Note: the PDK is modified. The flow below ran on IHP SG13G2 with a modified .lib file, in which the cells' delays, pin capacitances and power were randomly rescaled. The results are therefore not those of the original IHP SG13G2. The other PDK files (.lef, .gds, wire RC) are unchanged.

### config.mk
export PLATFORM = ihp-sg13g2
export DESIGN_NAME = em4100_decoder
export DESIGN_NICKNAME = d
export VERILOG_FILES = /design/src/rtl/em4100_decoder.sv
export SDC_FILE = /design/constraint.sdc
export NUM_CORES = 1
export LEC_CHECK = 0
export ABC_AREA = 1
export BUFFER_PORTS_ARGS = -buffer_cell sg13g2_buf_2
export CAP_MARGIN = 20
export CORE_ASPECT_RATIO = 0.5
export CORE_UTILIZATION = 45
export CTS_CLUSTER_DIAMETER = 40
export DETAILED_ROUTE_END_ITERATION = 7
export LIB_FILES = /design/modified/sg13g2_stdcell_typ_1p20V_25C.lib
export SETUP_SLACK_MARGIN = 0.05
export SYNTH_ARGS = -nofsm -noshare
export SYNTH_HDL_FRONTEND = slang
export SYNTH_SLANG_ARGS = --single-unit
### constraint.sdc
create_clock -name clk -period 8.2 [get_ports clk]
set_clock_uncertainty 0.2 [all_clocks]
set_input_delay 0.41 -clock clk [delete_from_list [all_inputs] [get_ports clk]]
set_output_delay 0.41 -clock clk [all_outputs]
set_load 0.02 [all_outputs]
### src/rtl/em4100_decoder.sv
// em4100_decoder: Manchester bit recovery, 64-bit EM4100 frame search, row/column parity check, ID output.
// Latency: 2-flop din sync + 1 edge-detect cycle to the bit shift; id_valid/frame_err 1 cycle after that shift.
// Backpressure: none; the ID register and the one-cycle pulses are produced unconditionally.
// Ports: clk/rst (async active-high); din raw Manchester input; id last accepted ID (id[39:36] first
//        nibble sent); id_valid / frame_err / manch_err one-cycle pulses; rx_active high while locked.
// Option: EM4100_DEC_DOUBLE_READ_EN - id only updates after two consecutive identical good frames.
module em4100_decoder #(
    parameter int HALF_BIT = 16
) (
    input  logic        clk,
    input  logic        rst,
    input  logic        din,
    output logic [39:0] id,
    output logic        id_valid,
    output logic        frame_err,
    output logic        manch_err,
    output logic        rx_active
);

    localparam int EARLY = 3 * HALF_BIT / 2;
    localparam int LATE  = 5 * HALF_BIT / 2;
    localparam int TW    = $clog2(LATE + 1);

    typedef enum logic [1:0] {
        IDLE,
        WAIT_EARLY,
        WAIT_EDGE
    } state_t;

    state_t         state;
    state_t         state_nxt;
    logic [TW-1:0]  timer;
    logic [TW-1:0]  timer_nxt;

    logic           din_s1;
    logic           din_s2;
    logic           din_s3;
    logic           edge_det;

    logic [63:0]    sr;
    logic [6:0]     bit_cnt;
    logic           shift;
    logic           timeout;
    logic           chk;

    logic           hdr_ok;
    logic           stop_ok;
    logic           par_ok;
    logic [3:0]     col;
    logic [39:0]    id_frame;

`ifdef EM4100_DEC_DOUBLE_READ_EN
    logic [39:0]    cand;
    logic           cand_vld;
`endif

    assign edge_det  = din_s2 ^ din_s3;
    assign rx_active = (state != IDLE);

    // Bit recovery: only edges landing in [EARLY, LATE] after the previous
    // mid-bit edge count; bit-boundary edges fall inside WAIT_EARLY and are ignored.
    always_comb begin
        state_nxt = state;
        timer_nxt = timer;
        shift     = 1'b0;
        timeout   = 1'b0;
        case (state)
            IDLE: begin
                if (edge_det) begin
                    state_nxt = WAIT_EARLY;
                    timer_nxt = '0;
                end
            end
            WAIT_EARLY: begin
                timer_nxt = timer + 1'b1;
                if (timer == TW'(EARLY - 1)) begin
                    state_nxt = WAIT_EDGE;
                end
            end
            WAIT_EDGE: begin
                if (edge_det) begin
                    shift     = 1'b1;
                    timer_nxt = '0;
                    state_nxt = WAIT_EARLY;
                end else if (timer == TW'(LATE)) begin
                    timeout   = 1'b1;
                    timer_nxt = '0;
                    state_nxt = IDLE;
                end else begin
                    timer_nxt = timer + 1'b1;
                end
            end
            default: begin
                state_nxt = IDLE;
                timer_nxt = '0;
            end
        endcase
    end

    // Frame view of the shift register: sr[63:55] header, ten 5-bit rows
    // (nibble + even parity), sr[4:1] column parity, sr[0] stop.
    always_comb begin
        hdr_ok   = &sr[63:55];
        stop_ok  = ~sr[0];
        par_ok   = 1'b1;
        col      = sr[4:1];
        id_frame = '0;
        for (int i = 0; i < 10; i++) begin
            id_frame[39-4*i -: 4] = sr[54-5*i -: 4];
            if (^sr[54-5*i -: 5]) begin
                par_ok = 1'b0;
            end
            col = col ^ sr[54-5*i -: 4];
        end
        if (col != 4'd0) begin
            par_ok = 1'b0;
        end
    end

    always_ff @(posedge clk or posedge rst) begin
        if (rst) begin
            din_s1    <= 1'b0;
            din_s2    <= 1'b0;
            din_s3    <= 1'b0;
            state     <= IDLE;
            timer     <= '0;
            sr        <= '0;
            bit_cnt   <= '0;
            chk       <= 1'b0;
            id        <= '0;
            id_valid  <= 1'b0;
            frame_err <= 1'b0;
            manch_err <= 1'b0;
`ifdef EM4100_DEC_DOUBLE_READ_EN
            cand      <= '0;
            cand_vld  <= 1'b0;
`endif
        end else begin
            din_s1    <= din;
            din_s2    <= din_s1;
            din_s3    <= din_s2;
            state     <= state_nxt;
            timer     <= timer_nxt;
            chk       <= shift;
            id_valid  <= 1'b0;
            frame_err <= 1'b0;
            manch_err <= 1'b0;

            if (shift) begin
                // Bit value is the inverse of the level after the mid-bit edge.
                sr <= {sr[62:0], ~din_s2};
                if (bit_cnt != 7'd64) begin
                    bit_cnt <= bit_cnt + 7'd1;
                end
            end else if (timeout) begin
                manch_err <= 1'b1;
                bit_cnt   <= '0;
`ifdef EM4100_DEC_DOUBLE_READ_EN
                cand_vld  <= 1'b0;
`endif
            end else if (chk && (bit_cnt == 7'd64) && hdr_ok && stop_ok) begin
                if (par_ok) begin
                    bit_cnt <= '0;
`ifdef EM4100_DEC_DOUBLE_READ_EN
                    if (cand_vld && (cand == id_frame)) begin
                        id       <= id_frame;
                        id_valid <= 1'b1;
                        cand_vld <= 1'b0;
                    end else begin
                        cand     <= id_frame;
                        cand_vld <= 1'b1;
                    end
`else
                    id       <= id_frame;
                    id_valid <= 1'b1;
`endif
                end else begin
                    // Keep bit_cnt at 64 so the window keeps sliding toward the next header.
                    frame_err <= 1'b1;
                end
            end
        end
    end

endmodule

### ihp-sg13g2_excerpts/config.mk
# Excerpt of ihp-sg13g2/config.mk
# A value set with ?= is a default, which the design's own settings replace.
export DONT_USE_CELLS += \
sg13g2_lgcp_1 \
sg13g2_sighold \
sg13g2_slgcp_1 \
sg13g2_dfrbp_2
export IO_PLACER_V ?= Metal2
export IO_PLACER_H ?= Metal3
export CORE_MARGIN ?= 17.5
export PLACE_DENSITY ?= 0.65
export MIN_ROUTING_LAYER    ?= Metal2
export MAX_ROUTING_LAYER    ?= Metal5
### ihp-sg13g2_excerpts/tech.lef
# Excerpt of ihp-sg13g2/lef/sg13g2_tech.lef
LAYER Metal1
  TYPE ROUTING ;
  DIRECTION HORIZONTAL ;
  PITCH 0.42 ;
  WIDTH 0.16 ;
END Metal1
LAYER Metal2
  TYPE ROUTING ;
  DIRECTION VERTICAL ;
  PITCH 0.48 ;
  WIDTH 0.20 ;
END Metal2
LAYER Metal3
  TYPE ROUTING ;
  DIRECTION HORIZONTAL ;
  PITCH 0.42 ;
  WIDTH 0.20 ;
END Metal3
LAYER Metal4
  TYPE ROUTING ;
  DIRECTION VERTICAL ;
  PITCH 0.48 ;
  WIDTH 0.20 ;
END Metal4
LAYER Metal5
  TYPE ROUTING ;
  DIRECTION HORIZONTAL ;
  PITCH 0.42 ;
  WIDTH 0.20 ;
END Metal5
# Excerpt of ihp-sg13g2/lef/sg13g2_stdcell.lef
SITE CoreSite
  CLASS CORE ;
  SIZE 0.48 BY 3.78 ;
END CoreSite
### ihp-sg13g2_excerpts/setRC.tcl
# Excerpt of ihp-sg13g2/setRC.tcl
# Resistance in kohm and capacitance in pF, per um of wire. Final timing uses extracted values instead.
set_layer_rc -layer Metal2 -resistance 2.53519E-03 -capacitance 1.69121E-04
set_layer_rc -layer Metal3 -resistance 1.54329E-03 -capacitance 1.82832E-04
set_layer_rc -layer Metal4 -resistance 6.31424E-04 -capacitance 1.66454E-04
set_layer_rc -layer Metal5 -resistance 6.84051E-04 -capacitance 8.57431E-05
set_wire_rc -signal -resistance 2.07259E-03 -capacitance 1.73072E-04
set_wire_rc -clock -resistance 2.48603E-03 -capacitance 1.44812E-04
### ihp-sg13g2_excerpts/modified/cells.lib
/* Modified .lib (not the original IHP SG13G2 values) */
/* Excerpt of the modified library that the flow read. It holds, for a selection of cell families,
   the type with the most total area after synthesis of run 1. It also covers part of the worst
   setup path after layout of run 1. Some of that path's arcs have their delay table, with only the
   index points near the path's slews and loads. Where several tables fit an arc's edges, the
   slowest sets its delay; tables that set no delay on this path are left out. The other tables are
   samples, cut to their first index points. Everything else is left out. */
/* /design/modified/sg13g2_stdcell_typ_1p20V_25C.lib (modified) */
library (sg13g2_stdcell_typ_1p20V_25C) {
  delay_model : table_lookup;
  capacitive_load_unit (1,pf);
  leakage_power_unit : "1pW";
  time_unit : "1ns";
  voltage_unit : "1V";
  input_threshold_pct_fall : 50;
  input_threshold_pct_rise : 50;
  nom_voltage : 1.2;
  output_threshold_pct_fall : 50;
  output_threshold_pct_rise : 50;
  slew_lower_threshold_pct_fall : 20;
  slew_lower_threshold_pct_rise : 20;
  slew_upper_threshold_pct_fall : 80;
  slew_upper_threshold_pct_rise : 80;
  power_lut_template (POWER_7x7ds1) {
    variable_1 : input_transition_time;
    variable_2 : total_output_net_capacitance;
  }
  lu_table_template (TIMING_DELAY_7x7ds1) {
    variable_1 : input_net_transition;
    variable_2 : total_output_net_capacitance;
  }
  power_lut_template (passive_POWER_7x1ds1) {
    variable_1 : input_transition_time;
  }
  cell (sg13g2_a21oi_1) {
    area : 9.072;
    cell_leakage_power : 149.965;
    pin (Y) {
      direction : "output";
      function : "!((A1*A2)+B1)";
      max_capacitance : 0.3;
      timing () {
        related_pin : "A1";
        timing_sense : negative_unate;
        timing_type : combinational;
        cell_rise (TIMING_DELAY_7x7ds1) {
          index_1 ("0.0186, 0.0966, 0.174");
          index_2 ("0.001, 0.0234");
          values ( \
            "0.0539467, 0.205508", \
            "0.083545, 0.242836", \
            "0.0997471, 0.27422" \
          );
        }
      }
    }
    pin (A1) {
      direction : "input";
      capacitance : 0.00265225;
    }
    pin (A2) {
      direction : "input";
      capacitance : 0.00268355;
    }
    pin (B1) {
      direction : "input";
      capacitance : 0.0025329;
    }
  }
  cell (sg13g2_and4_1) {
    area : 14.5152;
    cell_leakage_power : 151.909;
    pin (X) {
      direction : "output";
      function : "(A*B*C*D)";
      max_capacitance : 0.3;
      timing () {
        related_pin : "A";
        timing_sense : positive_unate;
        timing_type : combinational;
        cell_rise (TIMING_DELAY_7x7ds1) {
          index_1 ("0.0186, 0.0966, 0.174");
          index_2 ("0.001, 0.0234, 0.039");
          values ( \
            "0.0841994, 0.145521, 0.179241", \
            "0.106456, 0.168286, 0.201946", \
            "0.124634, 0.187142, 0.221027" \
          );
        }
      }
    }
    pin (A) {
      direction : "input";
      capacitance : 0.00191951;
    }
    pin (B) {
      direction : "input";
      capacitance : 0.00202159;
    }
    pin (C) {
      direction : "input";
      capacitance : 0.00201786;
    }
    pin (D) {
      direction : "input";
      capacitance : 0.00202431;
    }
  }
  cell (sg13g2_buf_1) {
    area : 7.2576;
    pin (X) {
      direction : "output";
      function : "A";
      max_capacitance : 0.3;
      timing () {
        related_pin : "A";
        timing_sense : positive_unate;
        timing_type : combinational;
        cell_rise (TIMING_DELAY_7x7ds1) {
          index_1 ("0.0186, 0.0966, 0.174, 0.3294");
          index_2 ("0.0234, 0.039, 0.0648, 0.108");
          values ( \
            "0.139531, 0.192258, 0.279291, 0.424672", \
            "0.180566, 0.233379, 0.320275, 0.465879", \
            "0.206643, 0.259355, 0.346398, 0.491807", \
            "0.245272, 0.297885, 0.384534, 0.529773" \
          );
        }
      }
    }
    pin (A) {
      direction : "input";
      capacitance : 0.0028066;
    }
  }
  cell (sg13g2_buf_16) {
    area : 45.36;
    cell_leakage_power : 1579.34;
    pin (X) {
      direction : "output";
      function : "A";
      max_capacitance : 4.8;
    }
    pin (A) {
      direction : "input";
      capacitance : 0.0211419;
    }
  }
  cell (sg13g2_dfrbpq_1) {
    area : 48.9888;
    cell_leakage_power : 755.564;
    pin (Q) {
      direction : "output";
      function : "IQ";
      max_capacitance : 0.3;
      timing () {
        related_pin : "CLK";
        timing_sense : non_unate;
        timing_type : rising_edge;
        cell_rise (TIMING_DELAY_7x7ds1) {
          index_1 ("0.0186, 0.0966");
          index_2 ("0.0234, 0.039, 0.0648");
          values ( \
            "0.223772, 0.267521, 0.340109", \
            "0.262299, 0.306165, 0.378392" \
          );
        }
      }
    }
    pin (CLK) {
      direction : "input";
      capacitance : 0.00265889;
      internal_power () {
        rise_power (passive_POWER_7x1ds1) {
          index_1 ("0.0186, 0.0966, 0.174");
          values ( \
            "0.00994212, 0.00959445, 0.00961821" \
          );
        }
      }
    }
    pin (D) {
      direction : "input";
      capacitance : 0.00136284;
    }
    pin (RESET_B) {
      direction : "input";
      capacitance : 0.00488319;
    }
    ff (IQ,IQN) {
      clear : "RESET_B'";
      clocked_on : "CLK";
      next_state : "D";
    }
  }
  cell (sg13g2_inv_1) {
    area : 5.4432;
    cell_leakage_power : 98.915;
    pin (Y) {
      direction : "output";
      function : "!(A)";
      max_capacitance : 0.3;
    }
    pin (A) {
      direction : "input";
      capacitance : 0.00272408;
    }
  }
  cell (sg13g2_inv_2) {
    area : 7.2576;
    pin (Y) {
      direction : "output";
      function : "!(A)";
      max_capacitance : 0.6;
      timing () {
        related_pin : "A";
        timing_sense : negative_unate;
        timing_type : combinational;
        cell_fall (TIMING_DELAY_7x7ds1) {
          index_1 ("0.0186, 0.0966, 0.174, 0.3294");
          index_2 ("0.001, 0.0468, 0.078");
          values ( \
            "0.0193791, 0.0802669, 0.118895", \
            "0.0383243, 0.131319, 0.173645", \
            "0.0481177, 0.169333, 0.219085", \
            "0.0604047, 0.226101, 0.290095" \
          );
        }
      }
    }
    pin (A) {
      direction : "input";
      capacitance : 0.00539114;
    }
  }
  cell (sg13g2_nand2_1) {
    area : 7.2576;
    cell_leakage_power : 129.181;
    pin (Y) {
      direction : "output";
      function : "!(A*B)";
      max_capacitance : 0.3;
    }
    pin (A) {
      direction : "input";
      capacitance : 0.00352083;
    }
    pin (B) {
      direction : "input";
      capacitance : 0.00363331;
    }
  }
  cell (sg13g2_nand2_2) {
    area : 10.8864;
    pin (Y) {
      direction : "output";
      function : "!(A*B)";
      max_capacitance : 0.6;
      timing () {
        related_pin : "A";
        timing_sense : negative_unate;
        timing_type : combinational;
        cell_fall (TIMING_DELAY_7x7ds1) {
          index_1 ("0.174, 0.3294");
          index_2 ("0.001, 0.0468");
          values ( \
            "0.0519951, 0.177025", \
            "0.0656485, 0.225679" \
          );
        }
      }
    }
    pin (A) {
      direction : "input";
      capacitance : 0.00682178;
    }
    pin (B) {
      direction : "input";
      capacitance : 0.00697002;
    }
  }
  cell (sg13g2_nor2_1) {
    area : 7.2576;
    cell_leakage_power : 97.8497;
    pin (Y) {
      direction : "output";
      function : "!(A+B)";
      max_capacitance : 0.3;
      timing () {
        related_pin : "A";
        timing_sense : negative_unate;
        timing_type : combinational;
        cell_rise (TIMING_DELAY_7x7ds1) {
          index_1 ("0.0186, 0.0966");
          index_2 ("0.001, 0.0234, 0.039");
          values ( \
            "0.029783, 0.122771, 0.186514", \
            "0.0465835, 0.144868, 0.208826" \
          );
        }
      }
      internal_power () {
        related_pin : "B";
        rise_power (POWER_7x7ds1) {
          index_1 ("0.0186, 0.0966, 0.174");
          index_2 ("0.001, 0.0234");
          values ( \
            "0.0013741, 0.00163111", \
            "0.00132278, 0.0014753", \
            "0.00141757, 0.00146169" \
          );
        }
      }
    }
    pin (A) {
      direction : "input";
      capacitance : 0.00343597;
    }
    pin (B) {
      direction : "input";
      capacitance : 0.00329854;
    }
  }
  cell (sg13g2_nor2_2) {
    area : 10.8864;
    pin (Y) {
      direction : "output";
      function : "!(A+B)";
      max_capacitance : 0.3;
      timing () {
        related_pin : "A";
        timing_sense : negative_unate;
        timing_type : combinational;
        cell_fall (TIMING_DELAY_7x7ds1) {
          index_1 ("0.0186, 0.0966, 0.174");
          index_2 ("0.0234, 0.039, 0.0648");
          values ( \
            "0.03608, 0.0485575, 0.0689999", \
            "0.0652959, 0.0807199, 0.103395", \
            "0.0850495, 0.104429, 0.131328" \
          );
        }
      }
    }
    pin (A) {
      direction : "input";
      capacitance : 0.00655775;
    }
    pin (B) {
      direction : "input";
      capacitance : 0.00633288;
    }
  }
  cell (sg13g2_o21ai_1) {
    area : 9.072;
    cell_leakage_power : 187.427;
    pin (Y) {
      direction : "output";
      function : "!((A1+A2)*B1)";
      max_capacitance : 0.3;
      timing () {
        related_pin : "B1";
        timing_sense : negative_unate;
        timing_type : combinational;
        when : "(!A1 * A2)";
        cell_rise (TIMING_DELAY_7x7ds1) {
          index_1 ("0.0186, 0.0966, 0.174");
          index_2 ("0.001, 0.0234");
          values ( \
            "0.0217554, 0.0862063", \
            "0.0414934, 0.122222", \
            "0.0518852, 0.152263" \
          );
        }
      }
      internal_power () {
        related_pin : "B1";
        rise_power (POWER_7x7ds1) {
          index_1 ("0.0186, 0.0966, 0.174");
          index_2 ("0.001, 0.0234, 0.039");
          values ( \
            "0.00122556, 0.00159721, 0.00159169", \
            "0.00111457, 0.0014264, 0.00145461", \
            "0.00122187, 0.00132172, 0.0014204" \
          );
        }
      }
    }
    pin (A1) {
      direction : "input";
      capacitance : 0.00337155;
    }
    pin (A2) {
      direction : "input";
      capacitance : 0.0033406;
    }
    pin (B1) {
      direction : "input";
      capacitance : 0.00320963;
    }
  }
  cell (sg13g2_xnor2_1) {
    area : 14.5152;
    cell_leakage_power : 329.156;
    pin (Y) {
      direction : "output";
      function : "!(A^B)";
      max_capacitance : 0.3;
      timing () {
        related_pin : "A";
        timing_sense : non_unate;
        timing_type : combinational;
        cell_rise (TIMING_DELAY_7x7ds1) {
          index_1 ("0.0186, 0.0966, 0.174");
          index_2 ("0.001, 0.0234, 0.039");
          values ( \
            "0.0641874, 0.21997, 0.326089", \
            "0.0966866, 0.257928, 0.364477", \
            "0.116876, 0.290713, 0.398183" \
          );
        }
      }
    }
    pin (A) {
      direction : "input";
      capacitance : 0.00539692;
    }
    pin (B) {
      direction : "input";
      capacitance : 0.00488478;
    }
  }
}
Results with the modified .lib:
**Yosys cells after proc, flatten, opt, wreduce, memory -nomap -nowiden**

Cells that the tools add are included.
Widths: inputs -> output; s select.

- $add $sub $neg: 2
- Equal/unequal tests: 10
- Muxes and demuxes: 40
- Bitwise logic cells: 15
- Reduce and logical (&&, ||, !) cells: 22

Operator list:

| kind | number |
|---|---|
| $reduce_xor 5->1 | 10 |
| $xor 4x4->4 | 10 |
| $mux 7 | 5 |
| $mux 1 | 26 |
| $mux 6 | 3 |
| $pmux 6 s3 | 1 |
| $reduce_and 9->1 | 1 |
| $mux 2 | 4 |
| $add 7x1->7 const B | 1 |
| $eq 7x7->1 const B | 1 |
| $ne 7x7->1 const B | 1 |
| $add 6x1->6 const B | 1 |
| $eq 6x5->1 const B | 1 |
| $eq 6x6->1 const B | 1 |
| $pmux 2 s3 | 1 |
| $reduce_and 3->1 | 2 |
| $reduce_bool 3->1 | 2 |
| $ne 2x2->1 const B | 2 |
| $not 1->1 | 4 |
| $reduce_and 4->1 | 1 |
| $reduce_bool 4->1 | 1 |
| $logic_and 1x1->1 | 3 |
| $ne 3x3->1 const B | 1 |
| $eq 2x1->1 const B | 1 |
| other kinds (5) | 5 |

- Bits in registers: 126
- Output and inout port bits: 44
- Logic and storage cells: 101

**Logic depth before layout (Yosys ltp)**

Gate-level depths: netlist of run 1.

- Depth in word-level cells: 16
- Mapped depth: 17
- Depth with buffers taken out: 16

**Least setup slack after synthesis of run 1**

Ideal clock, no wire load.

- Path kind: register to register
- Start point: reg sr[31]
- End point: reg id[39]
- Setup time: 0.125 ns
- Arrival time: 1.106 ns
- Data required time: 7.875 ns
- Path slack: 6.769 ns
- Stages on the path, launching flop included: 17
- Period minus slack after synthesis: 1.431 ns
- Path through: dfrbpq_1 inv_4 nor2_2 nor2_1 nor2_1 nor2_1 nor2b_2 nor2_2 nor2_2 nand2_2 nor2_2 nand2_2 nor2_2 nand2_2 buf_16 buf_16 o21ai_1

- Longest elaborated chain between the ends: 9

RTL lines:

| item | line | text |
|---|---|---|
| start, declared | 40 | `logic [63:0] sr;` |
| start signal, assigned | 151 | `sr <= {sr[62:0], ~din_s2};` |
| $reduce_xor 5->1 / $xor 4x4->4 (equally long branches) | 110, 113 |  |
| $mux 1 / $xor 4x4->4 (equally long branches) (5 in a row) | 110, 113 |  |
| $mux 1 / $reduce_bool 4->1 (equally long branches) | 110, 115 |  |
| $mux 1 * | 115 | `if (col != 4'd0) begin` |
| $reduce_and 4->1 (no source line) * | - |  |
| end signal, assigned | 174 | `id <= id_frame;` |
| end, declared | 13 | `output logic [39:0] id,` |

Every way passes the cells marked *; elsewhere a longest branch is shown, timed or not.
A chain may end at the register's enable or synchronous reset.

**Final worst setup path of run 1**

- Start point: reg sr[14]
- End point: reg id[35]

- Longest elaborated chain between the ends: 5

RTL lines:

| item | line |
|---|---|
| $reduce_xor 5->1 / $xor 4x4->4 (equally long branches) | 110, 113 |
| $mux 1 / $xor 4x4->4 (equally long branches) | 110, 113 |
| $mux 1 / $reduce_bool 4->1 (equally long branches) | 110, 115 |
| $mux 1 * | 115 |
| $reduce_and 4->1 (no source line) * | - |

Marked as above.

**The excerpt's cells in the synthesized netlist of run 1**

Cells by type:

| cell type | number | area (µm²) |
|---|---|---|
| dfrbpq_1 | 126 | 6,172.6 |
| nor2_1 | 171 | 1,241.0 |
| o21ai_1 | 109 | 988.8 |
| nand2_1 | 111 | 805.6 |
| nand2_2 | 46 | 500.8 |
| nor2_2 | 40 | 435.5 |
| buf_16 | 9 | 408.2 |
| inv_1 | 57 | 310.3 |
| inv_2 | 21 | 152.4 |
| xnor2_1 | 7 | 101.6 |
| a21oi_1 | 6 | 54.4 |
| and4_1 | 1 | 14.5 |
| buf_1 | 2 | 14.5 |
| types not in the excerpt (13) | 125 | 1,237.4 |
| all cells | 831 | 12,437.7 |

**Slew, load and delay along the final worst setup path of run 1**

With extracted wires. A load is pins plus wire; the timer also models wire resistance, so a delay can differ from the table's value at that load.

- Path kind: register to register
- Clock arrival at the launching flip-flop: 0.4937 ns

Arc by arc:

| cell type | arc | edge in and out | input wire delay (ns) | input transition (ns) | load (pF) | arc delay (ns) |
|---|---|---|---|---|---|---|
| dfrbpq_1 | CLK to Q | rise to rise | 0.0000 | 0.0313 | 0.0338 | 0.2588 |
| inv_2 | A to Y | rise to fall | 0.0007 | 0.1440 | 0.0320 | 0.1186 |
| nor2_1 | A to Y | fall to rise | 0.0002 | 0.0933 | 0.0082 | 0.0772 |
| nor2_2 | B to Y | rise to fall | 0.0001 | 0.0645 | 0.0095 | 0.0326 |
| nand2_1 | B to Y | fall to rise | 0.0001 | 0.0217 | 0.0056 | 0.0349 |
| nand2_1 | B to Y | rise to fall | 0.0001 | 0.0302 | 0.0081 | 0.0593 |
| nand2_1 | A to Y | fall to rise | 0.0000 | 0.0502 | 0.0054 | 0.0392 |
| nand2_1 | B to Y | rise to fall | 0.0000 | 0.0317 | 0.0039 | 0.0443 |
| nand2_1 | A to Y | fall to rise | 0.0000 | 0.0303 | 0.0043 | 0.0308 |
| nand2_1 | A to Y | rise to fall | 0.0000 | 0.0386 | 0.0081 | 0.0579 |
| nand2_2 | B to Y | fall to rise | 0.0001 | 0.0507 | 0.0069 | 0.0379 |
| nor2_2 | A to Y | rise to fall | 0.0000 | 0.0282 | 0.0276 | 0.0427 |
| nand2_2 | A to Y | fall to rise | 0.0009 | 0.0373 | 0.0381 | 0.0710 |
| buf_1 | A to X | rise to rise | 0.0011 | 0.0771 | 0.0443 | 0.2404 |
| buf_1 | A to X | rise to rise | 0.0010 | 0.2242 | 0.0415 | 0.2796 |
| buf_1 | A to X | rise to rise | 0.0010 | 0.2114 | 0.0387 | 0.2674 |
| buf_1 | A to X | rise to rise | 0.0003 | 0.1977 | 0.0472 | 0.2926 |
| nand2_2 | A to Y | rise to fall | 0.0007 | 0.2390 | 0.0036 | 0.0655 |
| o21ai_1 | B1 to Y | fall to rise | 0.0000 | 0.0490 | 0.0025 | 0.0343 |

- Arrival time: 2.5849 ns
- Data required time: 8.3652 ns
- Path slack: 5.7803 ns

Results with the modified .lib:
==> impl_metrics.yaml, run 1 <==
run_status:
  status: "finished with violations"
  violations: "fanout limit"
power:
  p_leak_nw: 778
  cellPowerDensity_mw_per_mm2: 116
  seqPwrFrac_pct: 52.6
  p_int_mw: 1.20
  swShare_pct: 27.0
  finalPower_mw: 1.64
  pwr-share-comb_pct: 13.1
  ir_worst_vdd_v: 0.00155
  p_sw_mw: 0.443
  pwr-share-clk_pct: 34.3
floorplan:
  row_count: 30
  die_area_sq_mm: 0.0412
  initial_core_util_pct: 46.7
  ioPinCount: 47
  fp.dieH_microns: 153
  coreArea_sq_mm: 0.0266
  die_w_microns: 270
  nWellTaps: 0
setup_path:
  reg2regPathDepth: 18
  crit_path_start: "sr[14]"
  worstPathMaxFanout: 8
  cp.required_ns: 8.37
  worstReg2RegEnd: "id[35]"
  r2r_slack_ns: 5.78
  crit_arrival_ns: 2.58
  crit_type: "register to register"
  crit_path_start_kind: "register"
  endpoint_kind: "register"
  r2r-start: "sr[14]"
clocking:
  cts_resized: 0
  clockBufferDepth: 3
  clock_latency_ns: 0.50
  cts_root_buf: "buf_8"
  cts_inserted_buffers: 49
  cts_tree: "built"
  htree_levels: 5
  clock_sinks: 126
  cts.clk_slew.worst_paths_ns: 0.03
global_route:
  grt_most_used_layer: "Metal2"
  grt_pass1_vias: 5678
  use_metal4_pct: 0
  globalRoutemetal3Util_pct: 11.4
  grt_util_all_layers_pct: 6.78
  grt_max_degree: 17
  gr-total-overflow: 0
  antenna_found_initial: 0
  metal2_usage_pct: 16.1
  grt_pass1_wl_microns: 34100
place:
  place_ws_ns: 5.29
  finalWeightedCongestion: 0.449
  place_inst: 905
  dp_hpwl_microns: 15400
  portBuffers: 46
  dpl_cell_area_sq_mm: 0.0127
route:
  post_drt_wl_per_cell_microns: 21.3
  vias_per_cell: 5.59
  vias: 5349
  drt_wl_total_microns: 20400
  drt_iter0_markers: 226
  ant_nets: 0
  firstDrtPassIters: 4
  drc: 0
finish:
  fillers: 1489
  fin_cells: 957
  stdcell_area_sq_mm: 0.0142
  drive_gt1_share_pct: 23.9
  finalNetCount: 960
  n_antenna_cell: 0
  area_growth_pct: 14.3
  final_cell_mix: "nor2_1 (171), dfrbpq_1 (126), nand2_1 (111)"
  final_common_cell: "nor2_1"
hold_path:
  hp-class: "register to register"
  holdCritStartpoint: "din_s1"
  worstHoldEndpoint: "din_s2"
  hold_depth: 0
timing:
  slew_headroom_pct: 86.1
  fanout_violations: 1
  fin_ws_ns: 5.78
  fin_crit_ns: 2.42
  max_freq_mhz: 413
  setup_violations: 0
  fin_crit_sh_pct: 29.5
  rsz0062_at_grt: "no"
  worstMarginPinSlew_ns: 0.347
  hold_viol: 0
  drv_slew: 0
  fin_tns_setup_ns: 0
synthesis:
  ys_ff_latch: 126
  ys_types: 26
  seq_area_frac_synth_pct: 49.6
  synth.avg_cell_area_sq_um: 15.0
  yosysWarnings: 1
  synthCells: 831
  synth_fp_nets: 834
  netlist_area_sq_mm: 0.0124
  ys.flop_type: "dfrbpq_1"
job:
  cap_violations: 0
[kinds of logic (layout without fill, tap and decap cells)]
group	count (synthesis)	in the layout	share of synthesized area, %
XOR/XNOR	11	11	1.28
buffers and inverters	123	249	9.92
AND/OR/NAND/NOR	456	456	30.8
AO/OA/AOI/OAI	115	115	8.39
flip-flops	126	126	49.6
[worst max-delay path: stages (launching register included)]
cell,delay [ns]
dfrbpq_1,0.26
inv_2,0.12
nor2_1,0.08
nor2_2,0.03
nand2_1,0.03
nand2_1,0.06
nand2_1,0.04
nand2_1,0.04
nand2_1,0.03
nand2_1,0.06
nand2_2,0.04
nor2_2,0.04
nand2_2,0.07
buf_1,0.24
buf_1,0.28
buf_1,0.27
buf_1,0.29
nand2_2,0.07
o21ai_1,0.03
[per-stage QoR]
step / hold WS (ns) / util, %
finish: 0.00116 / 53.4
global route: 0.0120 / 53.4
CTS: 0.00398 / 53.4
detailed placement: -0.00520 / 47.6
global placement: -0.0134 / 47.6
floorplan: -0.0147 / -
[synthesized netlist by cell type, types with 2 or more instances]
cell        n  share of area (%)
xnor2_1     7               0.82
nor2b_1    22                1.6
buf_1       2               0.12
nand2b_1    5               0.36
nor2_2     40                3.5
nand3_1     2               0.15
nor3_2      2               0.26
nor3_1     46                3.4
dfrbpq_1  126                 50
xor2_1      4               0.47
nor2b_2     6               0.61
nor4_1      2               0.18
inv_2      21                1.2
nand2_2    46                4.0
inv_4      19                1.7
buf_16      9                3.3
buf_2      14                1.0
nand2_1   111                6.5
nor2_1    171                 10
a21oi_1     6               0.44
o21ai_1   109                8.0
inv_1      57                2.5
[power groups by stage]
| stage | clock, mW | combinational (mW) | sequential [mW] |
|---|---|---|---|
| after floorplan | 0 | 0.172 | 0.866 |
| after global placement | 0 | 0.209 | 0.869 |
| after detailed placement | 0 | 0.215 | 0.870 |
| after CTS | 0.571 | 0.217 | 0.863 |
| after global routing | 0.603 | 0.250 | 0.869 |
| final | 0.564 | 0.216 | 0.863 |
[worst max path at each step]
stage                 endpoint  slack, ns  cells past startpoint
global route            id[32]       5.52                     14
global placement        id[19]       5.41                      9
detailed placement      id[19]       5.29                      9
finish                  id[35]       5.78                     18
floorplan           bit_cnt[0]       5.06                      1
CTS                     id[35]       5.77                     14
[what timing repair did]
action,CTS,global route
hold endpoints to repair,1,0
setup buffers,0,0
hold buffers,1,0
[final cells by class]
| cell class | instances | area [sq um] | area share, % |
|---|---|---|---|
| Sequential cell | 126 | 6170 | 43.4 |
| Multi-Input combinational cell | 582 | 5030 | 35.4 |
| Clock buffer | 51 | 1520 | 10.7 |
| Timing Repair Buffer | 101 | 826 | 5.81 |
| Inverter | 97 | 670 | 4.71 |
[flip-flops by register name, summed over array words and instances (netlist names), 2 cells and up]
signal   cells
bit_cnt      7
sr          64
state        2
id          40
timer        6
[routing by layer]
| metal | routed length, microns | vias to the layer above |
|---|---|---|
| Metal2 | 10900 | 2349 |
| Metal3 | 9340 | 42 |
| Metal5 | 0 | - |
| Metal4 | 183 | 0 |
| Metal1 | - | 2958 |
Power figures use the tool's default switching activity.
==> inputs of run 2 (changes only) <==
==> constraint.sdc (replaced) <==
create_clock -name clk -period 2.4 [get_ports clk]
set_clock_uncertainty 0.2 [all_clocks]
set_input_delay 0.12 -clock clk [delete_from_list [all_inputs] [get_ports clk]]
set_output_delay 0.12 -clock clk [all_outputs]
set_load 0.02 [all_outputs]
Results with the modified .lib:
==> run 2 against run 1 <==
The flow still finishes with violations (fanout limit). Highest routed layer unchanged. Worst hold slack improved by 0.040 ns. Worst setup slack worse by 5.3 ns. Final area rose by 0.52%. Non-clock buffer count increased by 6. Cell count increased by 0.63%. Wire length increased by 1.3%. Register-to-register slack got worse by 5.3 ns.
==> impl_metrics.yaml, run 2 (same netlist as run 1, synthesis figures left out) <==
finish:
  final_util_pct: 53.7
  n_antenna_cell: 0
  final_cell_mix: "nor2_1 (171), dfrbpq_1 (126), nand2_1 (111)"
  largestRegisters: "sr x64, id x40, bit_cnt x7"
  area_growth_pct: 14.9
  finalNetCount: 966
  final_common_cell: "nor2_1"
  regMostFlops: "sr"
  drive_gt1_share_pct: 24.0
  largest_reg_flops: 64
power:
  p_leak_nw: 770
  ir_worst_vdd_v: 0.00547
  finalPower_mw: 5.60
  cellPowerDensity_mw_per_mm2: 392
clocking:
  clock_sinks: 126
  cts_resized: 0
  cts_root_buf: "buf_8"
  cts.clk_slew.worst_paths_ns: 0.03
  hold_buffers: 4
  clockBufferDepth: 3
  postCtsSetupBuffers: 0
  cts_tree: "built"
  cts_inserted_buffers: 49
  clock_latency_ns: 0.50
  htree_levels: 5
floorplan:
  coreArea_sq_mm: 0.0266
  nWellTaps: 0
  die_area_sq_mm: 0.0412
  ioPinCount: 47
  fp.dieH_microns: 153
  die_w_microns: 270
  row_count: 30
  initial_core_util_pct: 46.7
timing:
  worstMarginPinSlew_ns: 0.328
  fanout_violations: 1
  fin_tns_setup_ns: 0
  drv_slew: 0
  rsz0062_at_grt: "no"
  max_freq_mhz: 528
  setup_violations: 0
  fin_crit_ns: 1.90
  hold_viol: 0
  slew_headroom_pct: 86.9
  fin_crit_sh_pct: 79.0
global_route:
  grt_max_degree: 17
  antenna_found_initial: 0
  gr-total-overflow: 0
  grt_pass1_vias: 5557
  grt_util_all_layers_pct: 6.88
  grt_pass1_wl_microns: 34100
setup_path:
  worst-path-buf-inv: 3
  crit_slowest_cell: "dfrbpq_1"
  cp.required_ns: 2.56
  endpoint_kind: "register"
  crit_arrival_ns: 2.06
  path_cells: "inv_1 > nor2_1 > nor2_1 > nor2b_1 > nor2_1 > nor2_2 > nand2_2 > nor2_2 > nand2_2 > nor2_2 > nand2_2 > buf_1 > buf_1 > o21ai_1"
  path_delay_family: "buffers and inverters"
  crit_path_start_kind: "register"
  cpPeakStageDelay_ns: 0.27
  worstPathMaxFanout: 7
  crit_type: "register to register"
route:
  vias_per_cell: 5.59
  ant_nets: 0
  post_drt_wl_per_cell_microns: 21.5
  drt_wl_total_microns: 20700
  vias: 5385
  drc: 0
  wl_metal2_microns: 10900
  dr_wl_metal3_microns: 9540
  wl_metal4_microns: 209
  drt_iter0_markers: 265
  firstDrtPassIters: 4
hold_path:
  hp-class: "register to register"
job:
  cap_violations: 0
place:
  dp_hpwl_microns: 15700
  portBuffers: 46
  finalWeightedCongestion: 0.449
run_status:
  violations: "fanout limit"
  status: "finished with violations"
==> run 2: changes by cell type in the layout (fill, tap and decap cells not counted) <==
cell | before | now
buf_1 | 56 | 58
buf_2 | 46 | 47
dlygate4sd3_1 | 1 | 4
inv_1 | 57 | 56
inv_2 | 21 | 22
==> run 2: metal layers <==
metal	track usage [%]	part of all wire (%)	vias to the layer above
Metal5	0	0	-
Metal4	0	1.0	0
Metal3	11.7	46	54
Metal2	16.2	53	2354
Metal1	-	-	2977
==> run 2: power breakdown <==
part	switching, mW	total [mW]	internal, mW
Sequential	0.113	2.95	2.83
Clock	0.851	1.91	1.06
Combinational	0.543	0.748	0.205
==> run 2: layout make-up <==
cell class | count | area [sq um]
fill | 1499 | 12300
multi-input combinational | 582 | 5030
timing repair buffer | 107 | 898
sequential | 126 | 6170
inverter | 97 | 671
clock buffer | 51 | 1520
==> run 2: final timing paths <==
check | start | endpoint | cells past startpoint | slack, ns
worst max register to register | sr[54] | id[21] | 14 | 0.50
worst min register to register | din_s2 | din_s3 | 0 | 0.04
worst max-delay path | sr[54] | id[21] | 14 | 0.50
max in group asynchronous | rst | sr[55] | 5 | 1.11
worst min-delay path | din_s2 | din_s3 | 0 | 0.04
min in group asynchronous | rst | frame_err | 3 | 0.19
==> run 2: metrics by stage <==
| step | hold slack, ns | cell area (sq um) | setup WS (ns) | std cells |
|---|---|---|---|---|
| floorplan | -0.0474 | 12400 | 0.683 | 831 |
| global placement | -0.0108 | 12700 | 0.504 | 908 |
| detailed placement | -0.00951 | 12700 | 0.490 | 908 |
| CTS | 0.0404 | 14300 | 0.480 | 963 |
| global route | 0.0562 | 14300 | 0.308 | 963 |
| finish | 0.0416 | 14300 | 0.505 | 963 |
==> inputs of run 3 (changes only) <==
==> constraint.sdc (replaced) <==
create_clock -name clk -period 1.8 [get_ports clk]
set_clock_uncertainty 0.2 [all_clocks]
set_input_delay 0.09 -clock clk [delete_from_list [all_inputs] [get_ports clk]]
set_output_delay 0.09 -clock clk [all_outputs]
set_load 0.02 [all_outputs]
Results with the modified .lib:
==> run 3 against run 2 <==
The run still ends with fanout limit unresolved. Global-route usage rose by 0.13 points. Critical endpoint is now id[11]. Sequential power rose by 34%. Utilization rose by 1.7 points. Die area did not move. Register-to-register slack got worse by 0.36 ns. Highest routed layer unchanged. Critical path type unchanged.
==> impl_metrics.yaml, run 3 (same netlist as run 1, synthesis figures left out) <==
run_status:
  status: "finished with violations"
  violations: "fanout limit"
floorplan:
  initial_core_util_pct: 46.7
  nWellTaps: 0
  die_w_microns: 270
  row_count: 30
  ioPinCount: 47
  coreArea_sq_mm: 0.0266
  die_area_sq_mm: 0.0412
  fp.dieH_microns: 153
power:
  cellPowerDensity_mw_per_mm2: 511
  p_leak_nw: 765
  ir_worst_vdd_v: 0.0143
  finalPower_mw: 7.53
global_route:
  grt_pass1_wl_microns: 34900
  grt_util_all_layers_pct: 7.01
  gr-total-overflow: 0
  grt_max_degree: 17
  grt_pass1_vias: 5654
  antenna_found_initial: 0
finish:
  final_cell_mix: "nor2_1 (166), nand2_1 (109), o21ai_1 (109)"
  seq_area_sq_mm: 0.00623
  largest_reg_flops: 64
  area_growth_pct: 18.5
  drive_gt1_share_pct: 29.4
  regMostFlops: "sr"
  finalNetCount: 990
  multi_input_area_sq_mm: 0.00507
  n_antenna_cell: 0
  largestRegisters: "sr x64, id x40, bit_cnt x7"
  fillers: 1463
  final_common_cell: "nor2_1"
setup_path:
  crit_type: "register to register"
  r2r_slack_ns: 0.14
  crit_path_start: "sr[52]"
  reg2regPathDepth: 14
  cpPeakStageDelay_ns: 0.22
  endpoint_kind: "register"
  r2r-start: "sr[52]"
  worstPathMaxFanout: 8
  worstReg2RegEnd: "id[11]"
  worst-path-buf-inv: 4
  crit_slowest_cell: "dfrbpq_2"
  path_delay_family: "simple AND/OR/NAND/NOR gates"
  crit_path_start_kind: "register"
  crit_arrival_ns: 1.83
  cp.required_ns: 1.97
  path_cells: "buf_1 > xnor2_1 > nor2b_1 > nor2_1 > nor2_2 > nand2_2 > nor2_2 > nand2_2 > nor2_2 > nand2_2 > buf_8 > buf_16 > buf_16 > o21ai_1"
timing:
  fin_crit_ns: 1.66
  holdWs_ns: 0.0327
  slew_headroom_pct: 85.9
  setup_violations: 0
  worstMarginPinSlew_ns: 0.353
  fin_crit_sh_pct: 92.1
  rsz0062_at_grt: "yes"
  hold_viol: 0
  max_freq_mhz: 603
  fanout_violations: 1
  drv_slew: 0
hold_path:
  hp-class: "register to register"
  worstHoldEndpoint: "din_s3"
  hold_depth: 0
  holdCritStartpoint: "din_s2"
clocking:
  htree_levels: 5
  cts_root_buf: "buf_8"
  clock_sinks: 126
  clock_latency_ns: 0.50
  clockBufferDepth: 3
  cts_inserted_buffers: 49
  cts.clk_slew.worst_paths_ns: 0.03
  cts_tree: "built"
job:
  cap_violations: 0
route:
  firstDrtPassIters: 4
  vias_per_cell: 5.57
  ant_nets: 0
  drt_iter0_markers: 276
  vias: 5502
  post_drt_wl_per_cell_microns: 21.7
  drt_wl_total_microns: 21400
  drc: 0
place:
  finalWeightedCongestion: 0.449
  dp_hpwl_microns: 16100
  portBuffers: 46
run 3: cell types whose count changed in the layout (fill, tap and decap cells not counted), moves of 3 or more:
cell / change
dfrbpq_2: +29
buf_4: +4
buf_1: +6
buf_2: +10
nor2_2: +5
dfrbpq_1: -29
inv_4: +3
nor2_1: -5
run 3: how the worst max path moves through the flow:
stage	depth (start not counted)	end	slack (ns)
2_1_floorplan	1	bit_cnt[0]	0.11
3_3_place_gp	14	id[33]	0.13
3_5_place_dp	16	id[11]	-0.12
4_1_cts	15	id[11]	0.06
5_1_grt	15	id[2]	0.03
6_report	14	id[11]	0.14
run 3: metal layers:
layer	global-route usage, %	part of all wire [%]	routed length, microns
Metal3	11.9	45	9620
Metal4	0	1.3	288
Metal2	16.6	54	11500
Metal5	0	0	0
run 3: worst register-to-register path: stages, from the launching register on:
cell      delay (ns)
dfrbpq_2        0.22
buf_1           0.11
xnor2_1         0.12
nor2b_1         0.09
nor2_1          0.03
nor2_2          0.05
nand2_2         0.05
nor2_2          0.04
nand2_2         0.04
nor2_2          0.07
nand2_2         0.10
buf_8           0.15
buf_16          0.10
buf_16          0.09
o21ai_1         0.06
run 3: final cells by class:
cell class,count,share of cell area (%)
Sequential cell,126,42.3
Clock buffer,51,10.3
Multi-Input combinational cell,582,34.4
Timing Repair Buffer,131,8.34
Inverter,97,4.66
run 3: power breakdown:
| group | total [mW] | switching, mW | internal, mW |
|---|---|---|---|
| clock network | 2.55 | 1.14 | 1.41 |
| logic | 1.04 | 0.749 | 0.290 |
| registers | 3.94 | 0.153 | 3.79 |
| total | 7.53 | 2.04 | 5.49 |
run 3: repair_timing:
| action | 4_1_cts | 5_1_grt |
|---|---|---|
| hold endpoints to repair | 29 | 0 |
| gates cloned | 0 | 0 |
| endpoints found under the setup margin | 4 | 33 |
| setup buffers | 1 | 7 |
| pin swaps | 3 | 5 |
| gates resized for setup | 20 | 33 |
| hold buffers | 4 | 0 |
run 3: per-stage QoR:
stage / setup TNS, ns / instances / setup slack (ns) / utilization [%] / area, sq um
floorplan: 0 / 831 / 0.113 / - / 12400
global placement: 0 / 923 / 0.133 / 48.4 / 12900
detailed placement: -0.441 / 924 / -0.122 / 48.5 / 12900
CTS: 0 / 980 / 0.0563 / 54.6 / 14500
global route: 0 / 987 / 0.0263 / 55.4 / 14700
finish: 0 / 987 / 0.143 / 55.4 / 14700
